==> src/rtl/alu_pipe.sv <==
// Two-stage pipelined ALU with valid/ready handshakes and an internal accumulator.
// Stage 1 registers the request; stage 2 computes and registers the result.
module alu_pipe #(
  parameter int WIDTH = 8,
  parameter int OPW   = 4,
  parameter int SHW   = $clog2(WIDTH)
) (
  input  logic             clk,
  input  logic             rst,
  input  logic             in_valid,
  output logic             in_ready,
  input  logic [WIDTH-1:0] operand_a,
  input  logic [WIDTH-1:0] operand_b,
  input  logic [OPW-1:0]   opcode,
  output logic             out_valid,
  input  logic             out_ready,
  output logic [WIDTH-1:0] y,
  output logic             carry,
  output logic             zero,
  output logic             overflow,
  output logic             illegal
);

  localparam logic [OPW-1:0] OP_ADD     = OPW'(0);
  localparam logic [OPW-1:0] OP_SUB     = OPW'(1);
  localparam logic [OPW-1:0] OP_AND     = OPW'(2);
  localparam logic [OPW-1:0] OP_OR      = OPW'(3);
  localparam logic [OPW-1:0] OP_XOR     = OPW'(4);
  localparam logic [OPW-1:0] OP_NOT     = OPW'(5);
  localparam logic [OPW-1:0] OP_SHL     = OPW'(6);
  localparam logic [OPW-1:0] OP_SHR     = OPW'(7);
  localparam logic [OPW-1:0] OP_SAR     = OPW'(8);
  localparam logic [OPW-1:0] OP_ROL     = OPW'(9);
  localparam logic [OPW-1:0] OP_INC     = OPW'(10);
  localparam logic [OPW-1:0] OP_DEC     = OPW'(11);
  localparam logic [OPW-1:0] OP_ACC_ADD = OPW'(12);
  localparam logic [OPW-1:0] OP_ACC_CLR = OPW'(13);

  localparam logic [WIDTH-1:0] ONE       = WIDTH'(1);
  localparam logic [SHW:0]     WIDTH_SH  = (SHW+1)'(WIDTH);

  logic             advance;

  logic             s1_valid;
  logic [WIDTH-1:0] s1_a;
  logic [WIDTH-1:0] s1_b;
  logic [OPW-1:0]   s1_op;

  logic [WIDTH-1:0] acc;

  logic [SHW-1:0]   sh;
  logic [WIDTH-1:0] arith_x;
  logic [WIDTH-1:0] arith_y;
  logic             arith_sub;
  logic [WIDTH:0]   arith_res;
  logic             arith_ovf;

  logic [WIDTH:0]   shl_ext;
  logic [WIDTH:0]   shr_ext;
  logic [WIDTH:0]   sar_ext;
  logic [SHW:0]     rol_rsh;
  logic [WIDTH-1:0] rol_y;

  logic [WIDTH-1:0] res_y;
  logic             res_c;
  logic             res_o;
  logic             res_ill;

  // Both stages move together; a stalled output freezes the whole pipe.
  assign advance  = !out_valid || out_ready;
  assign in_ready = advance;

  assign sh = s1_b[SHW-1:0];

  always_comb begin
    arith_x   = s1_a;
    arith_y   = s1_b;
    arith_sub = 1'b0;
    case (s1_op)
      OP_SUB:     arith_sub = 1'b1;
      OP_INC:     arith_y   = ONE;
      OP_DEC: begin
        arith_y   = ONE;
        arith_sub = 1'b1;
      end
      OP_ACC_ADD: begin
        arith_x = acc;
        arith_y = s1_a;
      end
      default: ;
    endcase
  end

  // One shared WIDTH+1 bit adder; bit WIDTH is carry for add and borrow for subtract.
  always_comb begin
    if (arith_sub) begin
      arith_res = {1'b0, arith_x} - {1'b0, arith_y};
      arith_ovf = (arith_x[WIDTH-1] != arith_y[WIDTH-1]) &&
                  (arith_res[WIDTH-1] != arith_x[WIDTH-1]);
    end else begin
      arith_res = {1'b0, arith_x} + {1'b0, arith_y};
      arith_ovf = (arith_x[WIDTH-1] == arith_y[WIDTH-1]) &&
                  (arith_res[WIDTH-1] != arith_x[WIDTH-1]);
    end
  end

  // Extended shifters keep the last bit shifted out in the spare bit position.
  always_comb begin
    shl_ext = {1'b0, s1_a} << sh;
    shr_ext = {s1_a, 1'b0} >> sh;
    sar_ext = $signed({s1_a, 1'b0}) >>> sh;
    rol_rsh = WIDTH_SH - {1'b0, sh};
    rol_y   = (s1_a << sh) | (s1_a >> rol_rsh);
  end

  always_comb begin
    res_y   = '0;
    res_c   = 1'b0;
    res_o   = 1'b0;
    res_ill = 1'b0;
    case (s1_op)
      OP_ADD, OP_SUB, OP_INC, OP_DEC, OP_ACC_ADD: begin
        res_y = arith_res[WIDTH-1:0];
        res_c = arith_res[WIDTH];
        res_o = arith_ovf;
      end
      OP_AND: res_y = s1_a & s1_b;
      OP_OR:  res_y = s1_a | s1_b;
      OP_XOR: res_y = s1_a ^ s1_b;
      OP_NOT: res_y = ~s1_a;
      OP_SHL: begin
        res_y = shl_ext[WIDTH-1:0];
        res_c = shl_ext[WIDTH];
      end
      OP_SHR: begin
        res_y = shr_ext[WIDTH:1];
        res_c = shr_ext[0];
      end
      OP_SAR: begin
        res_y = sar_ext[WIDTH:1];
        res_c = sar_ext[0];
      end
      OP_ROL: begin
        res_y = rol_y;
        res_c = (sh != '0) ? rol_y[0] : 1'b0;
      end
      OP_ACC_CLR: res_y = '0;
      default:    res_ill = 1'b1;
    endcase
  end

  always_ff @(posedge clk or posedge rst) begin
    if (rst) begin
      s1_valid <= 1'b0;
      s1_a     <= '0;
      s1_b     <= '0;
      s1_op    <= '0;
    end else if (advance) begin
      s1_valid <= in_valid;
      if (in_valid) begin
        s1_a  <= operand_a;
        s1_b  <= operand_b;
        s1_op <= opcode;
      end
    end
  end

  always_ff @(posedge clk or posedge rst) begin
    if (rst) begin
      out_valid <= 1'b0;
      y         <= '0;
      carry     <= 1'b0;
      zero      <= 1'b0;
      overflow  <= 1'b0;
      illegal   <= 1'b0;
    end else if (advance) begin
      out_valid <= s1_valid;
      if (s1_valid) begin
        y        <= res_y;
        carry    <= res_c;
        zero     <= (res_y == '0);
        overflow <= res_o;
        illegal  <= res_ill;
      end
    end
  end

  // Accumulator is written on the same edge stage 2 loads, so back-to-back ACC_ADDs chain.
  always_ff @(posedge clk or posedge rst) begin
    if (rst) begin
      acc <= '0;
    end else if (advance && s1_valid) begin
      if (s1_op == OP_ACC_ADD) begin
        acc <= arith_res[WIDTH-1:0];
      end else if (s1_op == OP_ACC_CLR) begin
        acc <= '0;
      end
    end
  end

endmodule

==> config.mk <==
export PLATFORM = ihp-sg13g2
export DESIGN_NAME = alu_pipe
export DESIGN_NICKNAME = d
export VERILOG_FILES = /design/src/rtl/alu_pipe.sv
export SDC_FILE = /design/constraint.sdc
export NUM_CORES = 1
export LEC_CHECK = 0
export BUFFER_PORTS_ARGS = -buffer_cell sg13g2_buf_2
export CAP_MARGIN = 20
export CORE_UTILIZATION = 40
export DETAILED_ROUTE_END_ITERATION = 7
export SKIP_LAST_GASP = 1
export SYNTH_ARGS = -nofsm -noshare
export SYNTH_HDL_FRONTEND = slang
export SYNTH_SLANG_ARGS = --single-unit
==> constraint.sdc <==
create_clock -name clk -period 4.7 [get_ports clk]
set_input_delay 0.235 -clock clk [delete_from_list [all_inputs] [get_ports clk]]
set_output_delay 0.235 -clock clk [all_outputs]
set_load 0.01 [all_outputs]
==> metrics.csv <==
stage,metric,value,unit
placed_design,gp_congestion,0.5100,
synthesis,yosys_warnings,1,
power,ir_drop,6.929,mV
power,pwr-share-comb,46.2,%
worst_setup_path,r2r-end,acc[7]$_DFFE_PP0P_,
floorplan,fp.dieH,175.5,um
detailed_routing,postRouteAntennaNets,0,
floorplan,initial_utilization,41.38,%
detailed_routing,drc,0,
worst_setup_path,crit_arrival,2.91,ns
clocking,cts_buffers,9,
floorplan,core-area,0.01907,mm^2
detailed_routing,wl_metal2,9220,um
grt,grt_max_degree,9,
power,p_leak,709.0,nW
sta,final_hold_viol_count,0,
clocking,cts_sinks,42,
sta,tns,0,ns
placed_design,dp_slack,1.907,ns
placed_design,portBuffers,37,
floorplan,io_pins,38,
sta,grt_setup_unrepaired,no,
clocking,cts_tree,built,
synthesis,ys_seq_elements,42,
power,p_int,1.082,mW
sta,setup_slack,1.851,ns
worst_setup_path,reg2regPathDepth,15,
detailed_routing,firstDrtPassIters,5,
detailed_routing,routed-wl-metal4,1401,um
sta,finClkSkew,0.005772,ns
power,power.switching,0.6480,mW
synthesis,synth_fp_nets,648,
finish,final_common_cell,o21ai_1,
finish,syn_to_final_growth,4.920,%
clocking,ctsResizeCount,0,
synthesis,synth_ff_type,dfrbpq_1,
detailed_routing,metal3WireLength,7929,um
sta,fin_crit_sh,60.61,%
finish,drive_gt1_share,8.459,%
synthesis,synth_comb_area_leader,simple AND/OR/NAND/NOR gates,
flow_run,drv_cap,0,
worst_setup_path,path_class,reg2reg,
synthesis,syn_area,0.007893,mm^2
clocking,clk_pin_slew,0.03,ns
grt,overflow,0,
power,cellPowerDensity,209.0,mW/mm^2
synthesis,synthSimpleGateAreaFrac,30.30,%
clocking,clkLatencyLatePin,0.18,ns
finish,final_cell_mix,"o21ai_1, nor2_1, nand2_1, buf_1, dfrbpq_1",
min_path,hold-path-cell-count,2,
grt,grt_pass1_wl,29720,um
detailed_routing,drtIter0Drc,433,
detailed_routing,routed_wirelength,18710,um
outcome,status,finished clean,
power,clkPwrFrac,14.6,%
synthesis,avgSynthCellArea,12.65,um^2
worst_setup_path,cp.required,4.76,ns
sta,setup_viol,0,
synthesis,synthesis.instances,624,
finish,post-route-util,43.42,%
placed_design,dpl.hpwl,14960,um
min_path,hp-class,in2reg,
floorplan,dieWidth,175.5,um
grt,grt_antenna_before_repair,0,
clocking,postCtsSetupBuffers,0,
sta,drv_fanout,0,
clocking,postCtsHoldBufs,0,
sta,slew_violations,0,
worst_setup_path,cp-start-kind,flip-flop,
detailed_routing,vias_per_cell,7.215,
min_path,min_to,s1_a[3]$_DFFE_PP0P_,
synthesis,synth_cell_types,37,
worst_setup_path,cp_max_fo,8,
worst_setup_path,reg2reg_from,s1_op[2]$_DFFE_PP0P_,
floorplan,die_area,0.03079,mm^2
synthesis,synth-compound-area-share,21.62,%
power,swShare,37.44,%
finish,diodes,0,
synthesis,synth-xor-area-share,2.391,%
detailed_routing,wl_per_cell,28.26,um
grt,grt_use_total,8.297,%
floorplan,taps,0,
sta,final_period_minus_worst_setup_slack,2.849,ns
sta,maxSlewHeadroom,81.88,%
finish,fin_nets,682,
power,p_seq_share,39.2,%
clocking,htreeDepth,3,
grt,first_global_vias,4511,
worst_setup_path,reg2reg_slack,1.85,ns
floorplan,core.rowCount,36,
worst_setup_path,cp-end-kind,flip-flop,
clocking,clockRootBuffer,buf_8,
detailed_routing,num_vias,4776,
synthesis,synthMuxAreaShare,10.41,%
sta,fmax,351.0,MHz
min_path,hp-start,operand_a[3],
sta,worst_pin_slew,0.4544,ns
synthesis,yosysSeqAreaShare,26.07,%
clocking,clockBufferDepth,2,
final cells by class:
class / instances / area (um^2)
Fill cell: 1199 / 10790
Multi-Input combinational cell: 489 / 5109
Sequential cell: 42 / 2058
Timing Repair Buffer: 93 / 742.1
Clock buffer: 9 / 212.3
Inverter: 23 / 127.0
Clock inverter: 6 / 32.66
per-layer routing:
| layer | vias to the layer above | part of all wire, % | track usage, % |
|---|---|---|---|
| Metal2 | 2174 | 49 | 21.55 |
| Metal1 | 2309 | - | - |
| Metal3 | 279 | 42 | 12.34 |
| Metal4 | 14 | 7.5 | 0.3812 |
| Metal5 | - | 0.83 | 0 |
critical path: stages, from the launching register on:
cell	delay, ns
dfrbpq_1	0.20
buf_1	0.13
buf_1	0.14
nor2b_2	0.11
o21ai_1	0.17
buf_1	0.21
a221oi_1	0.21
and2_1	0.12
a221oi_1	0.39
o21ai_1	0.20
and3_1	0.14
nor3_2	0.20
mux2_1	0.17
xnor2_1	0.11
a21o_1	0.13
a21o_1	0.10
power by group through the flow:
stage	combinational, mW	sequential [mW]	clock (mW)
6_report	0.799	0.678	0.253
4_1_cts	0.789	0.680	0.261
5_1_grt	0.880	0.690	0.276
2_1_floorplan	0.622	0.658	0
3_5_place_dp	0.787	0.683	0
3_3_place_gp	0.774	0.681	0
synthesized netlist by cell type, types with 18 or more instances:
cell type  instances  area share [%]
buf_1             55             5.1
a221oi_1          18             3.3
nand3_1           27             3.1
dfrbpq_1          42              26
o21ai_1           71             8.2
inv_1             22             1.5
a22oi_1           23             3.2
mux2_1            39             9.0
nor3_1            24             2.8
nor2_1            64             5.9
nand2_1           56             5.1
a21oi_1           38             4.4
state kept, by name (all words and copies together), names as in the netlist:
signal	count
out_valid	1
zero	1
illegal	1
s1_a	8
s1_b	8
s1_op	4
overflow	1
carry	1
y	8
s1_valid	1
acc	8
worst max path at each step:
stage	to	slack [ns]	cells past startpoint	start
after floorplan	acc[7]$_DFFE_PP0P_	2.68	15	s1_op[2]$_DFFE_PP0P_
after global placement	zero$_DFFE_PP0P_	1.92	14	s1_op[3]$_DFFE_PP0P_
after detailed placement	acc[7]$_DFFE_PP0P_	1.91	15	s1_op[2]$_DFFE_PP0P_
after CTS	acc[7]$_DFFE_PP0P_	1.90	15	s1_op[2]$_DFFE_PP0P_
after global routing	acc[7]$_DFFE_PP0P_	1.62	15	s1_op[2]$_DFFE_PP0P_
final	acc[7]$_DFFE_PP0P_	1.85	15	s1_op[2]$_DFFE_PP0P_
stage by stage:
step	area (um^2)	instances	power [mW]	hold WS (ns)
2_1_floorplan	7893	624	1.280	0.2623
3_3_place_gp	8036	647	1.455	0.2734
3_5_place_dp	8036	647	1.470	0.2777
4_1_cts	8281	662	1.730	0.2313
5_1_grt	8281	662	1.846	0.2240
6_report	8281	662	1.730	0.2498
logic make-up after synthesis:
kind of cell,after synthesis
xor gates and xnor gates,13
DFF,42
and+or+nand+nor,268
AOI/OAI and AO/OA,166
buffers and inverters,93
muxes,42
Power figures use the tool's default switching activity.
